## src/rtl/lsu_ctrl_pkg.sv

```systemverilog
`default_nettype none
// ============================================================================
// Package  : lsu_ctrl_pkg
// Purpose  : rv32 load/store funct3 encodings, access-size decode, LSU FSM states.
// Revision : 1.0
// ============================================================================
package lsu_ctrl_pkg;

    localparam logic [2:0] LSU_LB  = 3'b000;
    localparam logic [2:0] LSU_LH  = 3'b001;
    localparam logic [2:0] LSU_LW  = 3'b010;
    localparam logic [2:0] LSU_LBU = 3'b100;
    localparam logic [2:0] LSU_LHU = 3'b101;
    localparam logic [2:0] LSU_SB  = 3'b000;
    localparam logic [2:0] LSU_SH  = 3'b001;
    localparam logic [2:0] LSU_SW  = 3'b010;

    typedef enum logic [1:0] {
        SZ_BYTE = 2'd0,
        SZ_HALF = 2'd1,
        SZ_WORD = 2'd2
    } lsu_size_e;

    typedef enum logic [1:0] {
        ST_IDLE = 2'd0,
        ST_REQ  = 2'd1,
        ST_RESP = 2'd2,
        ST_DONE = 2'd3
    } lsu_state_e;

    // Reserved encodings (011/110/111) fall through to a word access.
    function automatic lsu_size_e lsu_size(input logic [2:0] funct3);
        lsu_size_e sz;
        case (funct3)
            LSU_LB, LSU_LBU: sz = SZ_BYTE;
            LSU_LH, LSU_LHU: sz = SZ_HALF;
            default:         sz = SZ_WORD;
        endcase
        return sz;
    endfunction

endpackage
`default_nettype wire

```

## src/rtl/lsu_align.sv

```systemverilog
`default_nettype none
// ============================================================================
// Module   : lsu_align
// Purpose  : byte-lane generation for stores and lane extract/extend for loads.
// Revision : 1.0
// ============================================================================
module lsu_align
    import lsu_ctrl_pkg::*;
#(
    parameter int XLEN = 32
) (
    input  logic [2:0]      st_op_i,
    input  logic [1:0]      st_alo_i,
    input  logic [XLEN-1:0] st_data_i,
    output logic [3:0]      be_o,
    output logic [XLEN-1:0] wdata_o,
    input  logic [2:0]      ld_op_i,
    input  logic [1:0]      ld_alo_i,
    input  logic [XLEN-1:0] rdata_i,
    output logic [XLEN-1:0] ldata_o
);

    logic [XLEN-1:0] w_shifted;

    always_comb begin
        be_o    = 4'b0000;
        wdata_o = '0;
        case (lsu_size(st_op_i))
            SZ_BYTE: begin
                be_o    = 4'b0001 << st_alo_i;
                wdata_o = {4{st_data_i[7:0]}};
            end
            SZ_HALF: begin
                be_o    = 4'b0011 << st_alo_i;
                wdata_o = {2{st_data_i[15:0]}};
            end
            default: begin
                be_o    = 4'b1111;
                wdata_o = st_data_i;
            end
        endcase
    end

    // funct3 bit 2 selects zero extension.
    always_comb begin
        w_shifted = rdata_i >> {ld_alo_i, 3'b000};
        ldata_o   = w_shifted;
        case (lsu_size(ld_op_i))
            SZ_BYTE: ldata_o = {{24{w_shifted[7] & ~ld_op_i[2]}}, w_shifted[7:0]};
            SZ_HALF: ldata_o = {{16{w_shifted[15] & ~ld_op_i[2]}}, w_shifted[15:0]};
            default: ldata_o = w_shifted;
        endcase
    end

endmodule
`default_nettype wire

```

## src/rtl/lsu_ctrl.sv

```systemverilog
`default_nettype none
// ============================================================================
// Module   : lsu_ctrl
// Purpose  : single-outstanding load/store controller on a req/gnt/rvalid bus.
//            Macro LSU_MISALIGN_TRAP_EN: misaligned accesses trap instead of aligning.
// Revision : 1.0
// ============================================================================
module lsu_ctrl
    import lsu_ctrl_pkg::*;
#(
    parameter int XLEN = 32
) (
    input  logic            clk_i,
    input  logic            rst_i,
    input  logic            mem_read_ex,
    input  logic            mem_write_sel_ex,
    input  logic [2:0]      lsu_op_ex,
    input  logic [XLEN-1:0] addr_ex,
    input  logic [XLEN-1:0] store_data_ex,
    output logic            lsu_stall_o,
    output logic            load_valid_o,
    output logic [XLEN-1:0] load_data_o,
    output logic            misalign_o,
    output logic            dmem_req_o,
    output logic            dmem_we_o,
    output logic [XLEN-1:0] dmem_addr_o,
    output logic [3:0]      dmem_be_o,
    output logic [XLEN-1:0] dmem_wdata_o,
    input  logic            dmem_gnt_i,
    input  logic            dmem_rvalid_i,
    input  logic [XLEN-1:0] dmem_rdata_i
);

    lsu_state_e      state_q, state_d;
    logic [2:0]      op_q;
    logic            we_q;
    logic [1:0]      alo_q;
    logic [3:0]      be_q;
    logic [XLEN-1:0] wdata_q;
    logic [XLEN-3:0] waddr_q;
    logic [XLEN-1:0] ldata_q;

    lsu_size_e       w_size;
    logic            w_acc;
    logic            w_misal;
    logic            w_start;
    logic            w_ld_cap;
    logic            w_in_req;
    logic [1:0]      w_alo;
    logic [3:0]      w_be;
    logic [XLEN-1:0] w_wdata;
    logic [XLEN-1:0] w_ldata;

    assign w_size = lsu_size(lsu_op_ex);
    assign w_acc  = mem_read_ex | mem_write_sel_ex;

    // Low address bits are forced aligned; in trap builds they are already aligned here.
    always_comb begin
        w_alo = addr_ex[1:0];
        case (w_size)
            SZ_HALF: w_alo = {addr_ex[1], 1'b0};
            SZ_WORD: w_alo = 2'b00;
            default: w_alo = addr_ex[1:0];
        endcase
    end

`ifdef LSU_MISALIGN_TRAP_EN
    logic misalign_q;

    assign w_misal = ((w_size == SZ_HALF) && addr_ex[0]) ||
                     ((w_size == SZ_WORD) && (addr_ex[1:0] != 2'b00));

    always_ff @(posedge clk_i or posedge rst_i) begin
        if (rst_i) begin
            misalign_q <= 1'b0;
        end else begin
            misalign_q <= (state_q == ST_IDLE) && w_acc && w_misal;
        end
    end

    assign misalign_o = misalign_q;
`else
    assign w_misal    = 1'b0;
    assign misalign_o = 1'b0;
`endif

    lsu_align #(
        .XLEN (XLEN)
    ) u_align (
        .st_op_i   (lsu_op_ex),
        .st_alo_i  (w_alo),
        .st_data_i (store_data_ex),
        .be_o      (w_be),
        .wdata_o   (w_wdata),
        .ld_op_i   (op_q),
        .ld_alo_i  (alo_q),
        .rdata_i   (dmem_rdata_i),
        .ldata_o   (w_ldata)
    );

    always_comb begin
        state_d  = state_q;
        w_start  = 1'b0;
        w_ld_cap = 1'b0;
        case (state_q)
            ST_IDLE: begin
                if (w_acc && !w_misal) begin
                    w_start = 1'b1;
                    state_d = ST_REQ;
                end
            end
            ST_REQ: begin
                if (dmem_gnt_i) begin
                    if (we_q) begin
                        state_d = ST_DONE;
                    end else if (dmem_rvalid_i) begin
                        w_ld_cap = 1'b1;
                        state_d  = ST_DONE;
                    end else begin
                        state_d = ST_RESP;
                    end
                end
            end
            ST_RESP: begin
                if (dmem_rvalid_i) begin
                    w_ld_cap = 1'b1;
                    state_d  = ST_DONE;
                end
            end
            ST_DONE: state_d = ST_IDLE;
            default: state_d = ST_IDLE;
        endcase
    end

    always_ff @(posedge clk_i or posedge rst_i) begin
        if (rst_i) begin
            state_q <= ST_IDLE;
            op_q    <= 3'b000;
            we_q    <= 1'b0;
            alo_q   <= 2'b00;
            be_q    <= 4'b0000;
            wdata_q <= '0;
            waddr_q <= '0;
            ldata_q <= '0;
        end else begin
            state_q <= state_d;
            if (w_start) begin
                op_q    <= lsu_op_ex;
                we_q    <= mem_write_sel_ex;
                alo_q   <= w_alo;
                be_q    <= w_be;
                wdata_q <= w_wdata;
                waddr_q <= addr_ex[XLEN-1:2];
            end
            if (w_ld_cap) begin
                ldata_q <= w_ldata;
            end
        end
    end

    // Bus outputs come straight from the capture registers, so they hold until grant.
    assign w_in_req     = (state_q == ST_REQ);
    assign dmem_req_o   = w_in_req;
    assign dmem_we_o    = w_in_req & we_q;
    assign dmem_addr_o  = w_in_req ? {waddr_q, 2'b00} : '0;
    assign dmem_be_o    = w_in_req ? be_q : 4'b0000;
    assign dmem_wdata_o = w_in_req ? wdata_q : '0;

    assign lsu_stall_o  = ((state_q == ST_IDLE) && w_acc && !w_misal) ||
                          w_in_req || (state_q == ST_RESP);
    assign load_valid_o = (state_q == ST_DONE) && !we_q;
    assign load_data_o  = ldata_q;

endmodule
`default_nettype wire

```

## config.mk

```make
export PLATFORM = asap7
export DESIGN_NAME = lsu_ctrl
export DESIGN_NICKNAME = d
export VERILOG_FILES = /design/src/rtl/lsu_ctrl_pkg.sv /design/src/rtl/lsu_align.sv /design/src/rtl/lsu_ctrl.sv
export SDC_FILE = /design/constraint.sdc
export NUM_CORES = 1
export LEC_CHECK = 0
export BUFFER_PORTS_ARGS = -buffer_cell BUFx4_ASAP7_75t_R
export CORE_UTILIZATION = 30
export CORNER = TC
export CTS_CLUSTER_SIZE = 40
export DETAILED_ROUTE_END_ITERATION = 7
export PLACE_DENSITY = 0.59
export SLEW_MARGIN = 0
export SYNTH_ARGS = -nofsm -noshare
export SYNTH_HDL_FRONTEND = slang
export SYNTH_HIERARCHICAL = 1
export SYNTH_MINIMUM_KEEP_SIZE = 0
export SYNTH_SLANG_ARGS = --single-unit
```

## constraint.sdc

```tcl
# times in ps, capacitances in fF
create_clock -name clk_i -period 270 [get_ports clk_i]
set_input_delay 13.5 -clock clk_i [delete_from_list [all_inputs] [get_ports clk_i]]
set_output_delay 13.5 -clock clk_i [all_outputs]
set_load 5 [all_outputs]
```

# ---- After elaboration in Yosys (flattened, before gate mapping)
# Index checks and enable logic that the tools add are counted.
dict set report word_totals {
  ff_bits 106
  latch_bits 0
  in_bits 105
  memories 0
  output_inout_bits 105
  ramBits 0
  rom_bits 0
}
dict set report classes {
  shifts 3
  order_cmp 0
  n_mul 0
  n_eq_ne 15
  n_div 0
  mux 21
  n_reduce_logical 15
  n_bitwise 5
  n_addsub 0
}
# cell count
set ops {}
lappend ops {{one-hot mux 32 bit (2 select lines)} 2}
lappend ops {{two-way mux 32 bit} 2}
lappend ops {{right shift 32 x 5 -> 32 bit} 1}
lappend ops {{== test 3 bit, second input constant} 4}
lappend ops {{one-hot mux 2 bit (2 select lines)} 3}
lappend ops {{one-hot mux 2 bit (4 select lines)} 1}
lappend ops {{one-hot mux 4 bit (2 select lines)} 1}
lappend ops {{OR reduction 2 bit} 4}
lappend ops {{two-way mux 1 bit} 7}
lappend ops {{== test 2 x 1 -> 1 bit, second input constant} 3}
lappend ops {{== test 2 bit, second input constant} 3}
lappend ops {{== test 3 x 1 -> 1 bit, second input constant} 2}
lappend ops {{zero test 2 bit} 3}
lappend ops {{zero test 3 bit} 2}
lappend ops {{two-way mux 2 bit} 3}
lappend ops {{inequality test 2 bit, second input constant} 3}
lappend ops {{two-way mux 4 bit} 1}
lappend ops {{left shift 1 x 2 -> 4 bit, first input constant} 1}
lappend ops {{left shift 2 x 2 -> 4 bit, first input constant} 1}
lappend ops {{AND 1 bit} 3}
lappend ops {{AND reduction 3 bit} 1}
lappend ops {{logical AND 1 bit} 2}
lappend ops {{logical OR 1 bit} 2}
lappend ops {{one-hot mux 1 bit (2 select lines)} 1}
lappend ops {{other kinds (3)} 3}

# ---- Longest topological paths before layout
# Gate-level depths: netlist of the first run.
dict set report logic_depth {
  ltp_word 7
  ltp_mapped 9
  ltp_nobuf 8
}

# ---- Cells and area by module
# The synthesis of the first run kept the hierarchy.
# module n_inst cells_per_inst area_each_um2
set by_module_without_submodules {}
lappend by_module_without_submodules {lsu_ctrl 1 512 76.516}
lappend by_module_without_submodules {lsu_align 1 215 19.464}

# ---- Least setup slack after synthesis of the first run
# No wires, ideal clock.
dict set report synth_timing {
  path_type {register -> register}
  startpoint {register alo_q[1]}
  endpoint {register ldata_q[29], in the netlist load_data_o[29]}
  required_time_ps 243.6
  synth_period_minus_slack_ps 302.9
  n_path_buf 1
  path_stages_with_launch 10
  setup_time_ps 26.4
  arrival_ps 276.4
  path_slack_ps -32.9
  cell_sequence {DFFASRHQNx1 INVx1 INVx2 AOI211x1 AOI211x1 BUFx3 AO221x2 INVx1 OA211x2 AOI21x1}
}
dict set report synth_between {
  elab_chain_cells 3
}
# element line_no
set synth_rtl {}
lappend synth_rtl {{from (decl)} lsu_ctrl.sv:37} ;# logic [1:0] alo_q;
lappend synth_rtl {{from (signal assigned)} lsu_ctrl.sv:150} ;# alo_q <= w_alo;
lappend synth_rtl {{right shift 32 x 5 -> 32 bit (*)} lsu_align.sv:46} ;# w_shifted = rdata_i >> {ld_alo_i, 3'b000};
lappend synth_rtl {{AND 1 bit, on equally long branches} {lsu_align.sv:50, lsu_align.sv:49}}
lappend synth_rtl {{one-hot mux 32 bit (2 select lines) (*)} lsu_align.sv:48} ;# case (lsu_size(ld_op_i))
lappend synth_rtl {{net w_ldata[29]} lsu_ctrl.sv:52} ;# logic [XLEN-1:0] w_ldata;
lappend synth_rtl {{to (signal assigned)} lsu_ctrl.sv:156} ;# ldata_q <= w_ldata;
lappend synth_rtl {{to (decl)} lsu_ctrl.sv:41} ;# logic [XLEN-1:0] ldata_q;
# The timed path passes the listed nets; every way through them passes the cells marked *.
# A chain may end at the register's enable or synchronous reset.

# ---- Worst setup path after layout of the first run
dict set report layout_timing {
  startpoint {register state_q[1]}
  endpoint {register waddr_q[25]}
}
dict set report layout_between {
  elab_chain_cells 2
}
# element line_no
set layout_rtl {}
lappend layout_rtl {{from (decl)} lsu_ctrl.sv:34} ;# lsu_state_e state_q, state_d;
lappend layout_rtl {{from (signal assigned)} lsu_ctrl.sv:146} ;# state_q <= state_d;
lappend layout_rtl {{zero test 2 bit} lsu_ctrl.sv:105} ;# case (state_q)
lappend layout_rtl {{two-way mux 1 bit} lsu_ctrl.sv:105}
lappend layout_rtl {{to (signal assigned)} lsu_ctrl.sv:153} ;# waddr_q <= addr_ex[XLEN-1:2];
lappend layout_rtl {{to (decl)} lsu_ctrl.sv:40} ;# logic [XLEN-3:0] waddr_q;
# No other way between the ends.

==> impl_metrics.toml, run 1 <==
[grt]
grt-busiest-layer = "M2"
grt_overflow = 0
gr-usage-all-layers_pct = 8.03
grt_max_degree = 48
gr-usage-m2_pct = 18.1
grt_pass1_vias = 7685
grt_pass1_wl_um = 4000
m4_usage_pct = 2.91
m3_usage_pct = 15.6

[timing]
finalMaxSlewViolations = 0
whs_ps = 3.87
clock-skew-final_ps = 5.31
post-route-period-util_pct = 108
slew_headroom_pct = 64.4
rsz0062_at_grt = "true"
fin_ws_ps = -22.9
max_freq_mhz = 3410
hold_violations = 0
worstMarginPinSlew_ps = 114
setup_viol = 163
layout_min_cycle_time_ps = 293

[yosys]
synth_area_per_cell_sq_um = 0.132
ys_warn_count = 33
synthTopCellsByArea = "DFFASRHQNx1 42%, OA21x2 8.3%, AO21x1 7.9%"
synthAdderAreaFrac_pct = 0
synth_commonest_cells = "106 x DFFASRHQNx1, 87 x AO21x1, 81 x INVx1"
synth_comb_area_leader = "compound AO/OA/AOI/OAI gates"
yosys.area.top_type = "DFFASRHQNx1"
netlist_area_sq_um = 96.0
yosysMostFrequentCell = "DFFASRHQNx1"
ys_async_sr_fraction_pct = 100
yosys.area_share.simple_pct = 20.3
synth_xor_area_share_pct = 0
syn_inst = 727
synthFlopType = "DFFASRHQNx1"
yosysTopAreaCellShare_pct = 41.9
ys_seq_area_share_pct = 41.9
synth_cell_types = 27
ys_ff_latch = 106
synth_compound_area_share_pct = 27.4

[setup_path]
cp-end-kind = "register"
critPathMaxFanout = 6
r2r-start = "state_q[1]"
critPathBufInv = 6
timing.rr.end = "waddr_q[25]"
slowest_delay_ps = 73
path_common_cell = "BUFx6f"
criticalPathCategory = "register to register"
cp_data_arrival_time_ps = 348
crit_path_start_kind = "register"
r2r_slack_ps = -23
cp.required_ps = 325
slowest_stage = "DFFASRHQNx1"
crit_path_cell_trace = "BUFx3 -> BUFx6f -> AND2x4 -> OAI21x1 -> BUFx6f -> BUFx12f -> BUFx6f -> BUFx12f -> NAND2x2 -> OA21x2"
worstRegToRegCells = 10
path_delay_family = "buffers and inverters"

[placed_design]
portBuffers = 206
hpwl_um = 1860
gp_congestion = 0.570
dpl_cell_area_sq_um = 124
pre_cts_slack_ps = -13.2

[cells_and_area]
fin_nets = 1315
design_area_sq_um = 155
antenna_cells = 0
drive_gt1_share_pct = 60.3
area_delta_synth_final_pct = 61.9

[routing]
wl_um = 2810
vias = 8509
ant_nets = 0
drt-pass1-iter-count = 4
drc_errors = 0
drt_iter0_drc = 183
vias_per_cell = 6.33
wl_per_cell_um = 2.09

[cts]
cts-root-buf = "BUFx4"
cts_sinks = 106
clock_latency_ps = 69
clk_pin_slew_worst_paths_ps = 34
cts.htree.levels = 3
cts_tree = "built"
cts_buffers = 9
clockBufferDepth = 2

[hold_path]
min_path_cells = 4
hp-start = "store_data_ex[4]"
min_to = "wdata_q[4]"
hold_path.class = "input pin to register"

[floorplan]
io_pins = 210
dieArea_sq_um = 395
die_y_um = 19.9
die_x_um = 19.9
start_util_pct = 30.7
fp-row-count = 65
core_sq_um = 313

[power]
power_mw = 4.55
pwr_density_cell_nw_per_um2 = 29300
power.leakage_nw = 141
max-vdd-ir-drop_v = 0.00688

[status]
status = "finished, violations left"
violations = "negative setup slack"

[flow_run]
maxCapViolCount = 0
==> registers in the layout, indices dropped and copies added (netlist names) <==
name / flops
we_q: 1
alo_q: 2
wdata_q: 32
be_q: 4
load_data_o: 32
op_q: 3
state_q: 2
waddr_q: 30
==> where the power goes <==
group	internal, mW	total [mW]	switching (mW)
sequential	0.822	1.09	0.267
combinational	1.68	3.18	1.50
clock	0.112	0.280	0.168
total	2.61	4.55	1.94
==> routing by layer <==
| metal | wire length, um | vias up |
|---|---|---|
| M6 | 0 | 0 |
| M4 | 229 | 141 |
| M7 | 0 | - |
| M1 | - | 3231 |
| M3 | 1340 | 447 |
| M2 | 1090 | 4690 |
| M5 | 153 | 0 |
==> placed cells by master (no fill, tap or decap), types with 2 or more instances in the layout <==
| cell | instances |
|---|---|
| TIELOx1 | 3 |
| NAND2x1 | 35 |
| BUFx3 | 19 |
| OR3x1 | 2 |
| OR2x2 | 6 |
| AND2x2 | 57 |
| INVx4 | 5 |
| BUFx2 | 138 |
| BUFx10 | 2 |
| INVx1 | 76 |
| AND2x4 | 4 |
| OA21x2 | 78 |
| OA211x2 | 32 |
| NAND2x2 | 33 |
| INVx3 | 2 |
| AO221x1 | 14 |
| AND3x1 | 13 |
| BUFx12f | 33 |
| AOI21x1 | 35 |
| AOI211x1 | 2 |
| INVx2 | 2 |
| OAI21x1 | 2 |
| NOR2x2 | 67 |
| BUFx4 | 146 |
| INVx5 | 3 |
| DFFASRHQNx1 | 106 |
| AO221x2 | 2 |
| TIEHIx1 | 106 |
| BUFx4f | 2 |
| BUFx6f | 97 |
| AO21x1 | 87 |
==> repair_timing <==
| action | CTS | global route |
|---|---|---|
| resized for setup | 234 | 146 |
| gates cloned | 5 | 17 |
| pin swaps | 2 | 1 |
| setup buffers | 7 | 18 |
| setup endpoints to repair | 93 | 169 |
| endpoints found under the hold margin | 87 | 22 |
| hold buffers | 116 | 22 |
==> how the worst max path moves through the flow <==
stage	from	endpoint	slack, ps	cells after the start
after floorplan	alo_q[1]	load_data_o[29]	-23	9
final	state_q[1]	waddr_q[25]	-23	10
after detailed placement	alo_q[1]	load_data_o[30]	-13	9
after global placement	alo_q[1]	load_data_o[30]	-9	9
after CTS	state_q[0]	dmem_wdata_o[11]	-20	6
after global routing	state_q[0]	dmem_be_o[3]	-35	6
==> cell families (layout without fill, tap and decap cells) <==
group,count (synthesis),count (layout)
buf+inv,146,527
flops,106,106
simple gates,221,221
other cells,2,109
compound gates,252,252
==> worst reg2reg max path: stages (launching register included) <==
cell and delay [ps]:
DFFASRHQNx1 73, BUFx3 28, BUFx6f 18, AND2x4 19, OAI21x1 14, BUFx6f 25, BUFx12f 27, BUFx6f 18
BUFx12f 20, NAND2x2 12, OA21x2 24
==> stage by stage <==
stage | cells | utilization (%) | setup TNS [ps]
detailed placement | 1146 | 39.5 | -217
CTS | 1290 | 45.9 | -1743
global placement | 1146 | 39.5 | -139
floorplan | 834 | - | -319
global route | 1345 | 49.7 | -3674
finish | 1345 | 49.7 | -1898
==> cell type report <==
cell class	instances	area [sq um]
tie cells	109	4.77
repair buffers	427	49.1
clock buffers	12	1.50
fillers	1560	157
flip-flops and latches	106	40.2
clock inverters	4	0.379
inverters	84	3.95
multi-input cells	473	51.8
well taps	130	3.79
No activity file was read; power rests on OpenSTA's default activity.
==> run 2: changes to the inputs <==
--- a/config.mk
+++ b/config.mk
@@ -10,7 +10,8 @@
 export CORNER = TC
 export CTS_CLUSTER_SIZE = 40
 export DETAILED_ROUTE_END_ITERATION = 7
-export PLACE_DENSITY = 0.59
+export PLACE_DENSITY = 0.54
+export RECOVER_POWER = 50
 export SLEW_MARGIN = 0
 export SYNTH_ARGS = -nofsm -noshare
 export SYNTH_HDL_FRONTEND = slang
==> impl_metrics.toml, run 2 (same netlist as run 1, synthesis figures left out) <==
[routing]
vias_per_cell = 6.22
vias = 8310
drc_errors = 0
drt_iter0_drc = 138
dr_wl_m4_um = 194
wl_per_cell_um = 2.11
wl_um = 2820
m3WireLength_um = 1370
drt-pass1-iter-count = 4
wl_m2_um = 1110
ant_nets = 0

[power]
p_int_mw = 2.55
switchingPower_mw = 1.93
combPwrFrac_pct = 69.9
pwr_density_cell_nw_per_um2 = 29100
max-vdd-ir-drop_v = 0.00695
power_mw = 4.48
pwr-share-seq_pct = 24.3
switching_share_pct = 43.2
clkPwrFrac_pct = 5.8
power.leakage_nw = 137

[timing]
hold_violations = 0
max_freq_mhz = 3360
fin_ws_ps = -27.5
setup_viol = 155
finalMaxSlewViolations = 0
slew_headroom_pct = 4.05
worstMarginPinSlew_ps = 307
post-route-period-util_pct = 110
tns_ps = -2035
clock-skew-final_ps = 7.35
layout_min_cycle_time_ps = 297
rsz0062_at_grt = "true"

[cells_and_area]
mostFrequentLayoutCell = "BUFx4"
drive_gt1_share_pct = 60.0
most-common-layout-cells = "150 x BUFx4, 133 x BUFx2, 106 x DFFASRHQNx1, 106 x TIEHIx1, 94 x BUFx6f"
antenna_cells = 0
fin_nets = 1307
design_area_sq_um = 154
fillers = 1580
seqCellArea_sq_um = 40.2
final_cell_count_no_fill = 1337
multiInputGateArea_sq_um = 51.7
area_delta_synth_final_pct = 60.6

[grt]
grt_pass1_wl_um = 4110
grt_overflow = 0
gr-usage-all-layers_pct = 8.25
grt_pass1_vias = 7784
grt_max_degree = 46

[floorplan]
io_pins = 210
fp-row-count = 65
die_y_um = 19.9
start_util_pct = 30.7
dieArea_sq_um = 395
die_x_um = 19.9
core_sq_um = 313

[placed_design]
dp.cells = 1150
gp_congestion = 0.559
pre_cts_slack_ps = -10.6
portBuffers = 206
dpl_cell_area_sq_um = 124
hpwl_um = 1920

[status]
violations = "negative setup slack"
status = "finished, violations left"

[setup_path]
cp_data_arrival_time_ps = 284
cp.required_ps = 257
cp-end-kind = "primary output"
critPathMaxFanout = 8
crit_path_start_kind = "register"
r2r_slack_ps = -18
criticalPathCategory = "register to primary output"

[cts]
clk_pin_slew_worst_paths_ps = 35
cts.htree.levels = 3
cts-root-buf = "BUFx4"
cts_buffers = 9
clock_latency_ps = 71
cts_sinks = 106
cts_tree = "built"
clockBufferDepth = 2

[flow_run]
maxCapViolCount = 0

[hold_path]
hold_path.class = "input pin to register"
-- run 2: worst paths after layout --
| check | start | cells past startpoint | end |
|---|---|---|---|
| worst max-delay path | state_q[0] | 6 | dmem_wdata_o[5] |
| worst min-delay path | dmem_rvalid_i | 3 | load_data_o[24] |
| worst max register to register | state_q[1] | 9 | wdata_q[13] |
| worst min register to register | load_data_o[5] | 1 | load_data_o[5] |
| max in group asynchronous | rst_i | 5 | wdata_q[19] |
| min in group asynchronous | rst_i | 4 | state_q[0] |
-- run 2: metrics by stage --
step | util, % | hold WS, ps
CTS | 45.9 | 0.00309
global placement | 39.7 | 47.9
finish | 49.3 | 1.65
detailed placement | 39.7 | 48.0
global route | 49.3 | 0.0150
floorplan | - | 21.4
-- run 2: what timing repair did --
action                     CTS  global route
gates resized for setup    211           139
pin swaps                    2             2
setup endpoints to repair   97           166
setup buffers                4            12
hold buffers               123             9
cloned                       6            18
hold endpoints to repair    92             9
-- run 2: power groups by stage --
stage,Combinational (mW),Sequential [mW],Clock [mW]
4_1_cts,2.81,1.04,0.265
3_5_place_dp,2.35,1.03,0
6_report,3.13,1.09,0.261
5_1_grt,3.25,1.10,0.276
2_1_floorplan,1.70,1.01,0
3_3_place_gp,2.35,1.03,0
-- run 2: area by class of cell --
class                   count  share of cell area (%)
well taps                 130                    2.46
multi-input cells         473                    33.6
clock inverters             7                   0.880
flip-flops and latches    106                    26.1
inverters                  84                    2.52
tie cells                 109                    3.09
clock buffers               9                   0.596
repair buffers            419                    30.8
-- run 2: routing by layer --
metal,GRT usage (%),part of all wire [%]
M2,18.6,39
M3,16.3,49
M4,2.83,6.9
M5,2.66,5.3
M6,0,0
M7,0,0
-- run 2: critical path: stages (launching register included) --
cell and delay, ps:
DFFASRHQNx1 78, INVx4 17, NAND2x2 15, BUFx12f 23, BUFx12f 30, NOR2x1 14
BUFx6f 22
==> run 3: changes to the inputs <==
--- a/config.mk
+++ b/config.mk
@@ -6,11 +6,12 @@
 export NUM_CORES = 1
 export LEC_CHECK = 0
 export BUFFER_PORTS_ARGS = -buffer_cell BUFx4_ASAP7_75t_R
+export CAP_MARGIN = 30
 export CORE_UTILIZATION = 30
 export CORNER = TC
 export CTS_CLUSTER_SIZE = 40
 export DETAILED_ROUTE_END_ITERATION = 7
-export PLACE_DENSITY = 0.54
+export PLACE_DENSITY = 0.52
 export RECOVER_POWER = 50
 export SLEW_MARGIN = 0
 export SYNTH_ARGS = -nofsm -noshare
==> constraint.sdc (replaced) <==
# times in ps, capacitances in fF
create_clock -name clk_i -period 360 [get_ports clk_i]
set_input_delay 18 -clock clk_i [delete_from_list [all_inputs] [get_ports clk_i]]
set_output_delay 18 -clock clk_i [all_outputs]
set_load 5 [all_outputs]
==> impl_metrics.toml, run 3 (same netlist as run 1, synthesis figures left out) <==
[timing]
finalMaxSlewViolations = 49
hold_violations = 0
rsz0062_at_grt = "false"
layout_min_cycle_time_ps = 326
tns_ps = 0
max_freq_mhz = 3070
worstMarginPinSlew_ps = 424
setup_viol = 0
slew_headroom_pct = -32.6
post-route-period-util_pct = 90.6
clock-skew-final_ps = 5.29

[routing]
drt_iter0_drc = 147
vias_per_cell = 6.29
drc_errors = 0
wl_per_cell_um = 2.00
drt-pass1-iter-count = 4
vias = 7883
wl_um = 2500
ant_nets = 0

[floorplan]
fp-row-count = 65
io_pins = 210
dieArea_sq_um = 395
core_sq_um = 313
die_y_um = 19.9
die_x_um = 19.9
start_util_pct = 30.7

[cts]
clk_pin_slew_worst_paths_ps = 36
clockBufferDepth = 2
cts-root-buf = "BUFx4"
cts_tree = "built"
cts.htree.levels = 3
cts_sinks = 106
postCtsSetupRepairBufs = 0
clock_latency_ps = 70
cts_buffers = 9

[cells_and_area]
drive_gt1_share_pct = 47.7
most-common-layout-cells = "215 x BUFx4, 112 x BUFx2, 106 x DFFASRHQNx1, 106 x TIEHIx1, 87 x AO21x1"
fillers = 1684
area_delta_synth_final_pct = 37.1
mostFrequentLayoutCell = "BUFx4"
antenna_cells = 0
fin_nets = 1223
final_cell_count_no_fill = 1253

[grt]
grt_pass1_vias = 7241
grt_pass1_wl_um = 3810
grt_max_degree = 61
gr-usage-all-layers_pct = 7.64
grt_overflow = 0

[status]
status = "finished, violations left"
violations = "max-slew violations"

[placed_design]
dp.cells = 1131
hpwl_um = 1860
portBuffers = 206
gp_congestion = 0.553

[power]
max-vdd-ir-drop_v = 0.00376
power.leakage_nw = 101
pwr_density_cell_nw_per_um2 = 20300

[setup_path]
cp.required_ps = 342
crit_path_start_kind = "register"
criticalPathCategory = "register to primary output"
cp_data_arrival_time_ps = 308
cp-end-kind = "primary output"
critPathMaxFanout = 9

[flow_run]
maxCapViolCount = 0

[hold_path]
hold_path.class = "input pin to register"
## run 3: path summary, 6_finish.rpt
check / startpoint / end / slack (ps) / depth (start not counted)
worst max-delay path: state_q[0] / dmem_wdata_o[20] / 34 / 5
worst min-delay path: addr_ex[16] / waddr_q[14] / 4 / 4
worst max register to register: alo_q[0] / load_data_o[29] / 37 / 8
worst min register to register: load_data_o[6] / load_data_o[6] / 56 / 1
max in group asynchronous: rst_i / load_data_o[18] / 91 / 5
min in group asynchronous: rst_i / waddr_q[2] / 95 / 4
## run 3: repair_timing
item	CTS	global route
resized for setup	1	0
hold endpoints to repair	104	19
setup endpoints to repair	7	0
hold buffers	87	19
## run 3: area by class of cell
class,instances,area (sq um),area share [%]
Multi-Input combinational cell,473,45.8,34.8
Sequential cell,106,40.2,30.5
Timing Repair Buffer,335,31.0,23.6
Tie cell,109,4.77,3.62
Tap cell,130,3.79,2.88
Inverter,84,3.75,2.85
Clock buffer,11,1.27,0.964
Clock inverter,5,0.977,0.743
## run 3: power by group
part | internal, mW | switching, mW | leakage [nW]
Combinational | 0.794 | 0.913 | 78.7
Clock | 0.0738 | 0.129 | 2.24
Sequential | 0.616 | 0.147 | 19.9
Total | 1.48 | 1.19 | 101
## run 3: worst max-delay path: stages (launching register included)
cell and delay [ps]:
DFFASRHQNx1 87, INVx4 17, NAND2x2 34, BUFx3 44
NOR2x1 15, BUFx4 33
## run 3: routing by layer
layer / GRT usage (%) / routed length [um] / vias up / share of wire, %
M4: 3.38 / 238 / 135 / 9.5
M2: 17.5 / 965 / 4302 / 39
M1: - / - / 3047 / -
M6: 0 / 0 / 0 / 0
M3: 14.3 / 1180 / 399 / 47
M5: 2.38 / 124 / 0 / 5.0
M7: 0 / 0 / - / 0
## run 3: stage by stage
step	total power, mW	setup WS (ps)	hold WS (ps)	util (%)	cell area, sq um
2_1_floorplan	2.03	57.1	25.9	-	101
3_3_place_gp	2.48	43.7	52.7	38.9	122
3_5_place_dp	2.48	42.2	52.8	38.9	122
4_1_cts	2.70	28.2	1.58	41.7	130
5_1_grt	2.78	16.2	0.0143	42.1	132
6_report	2.67	33.9	4.28	42.1	132
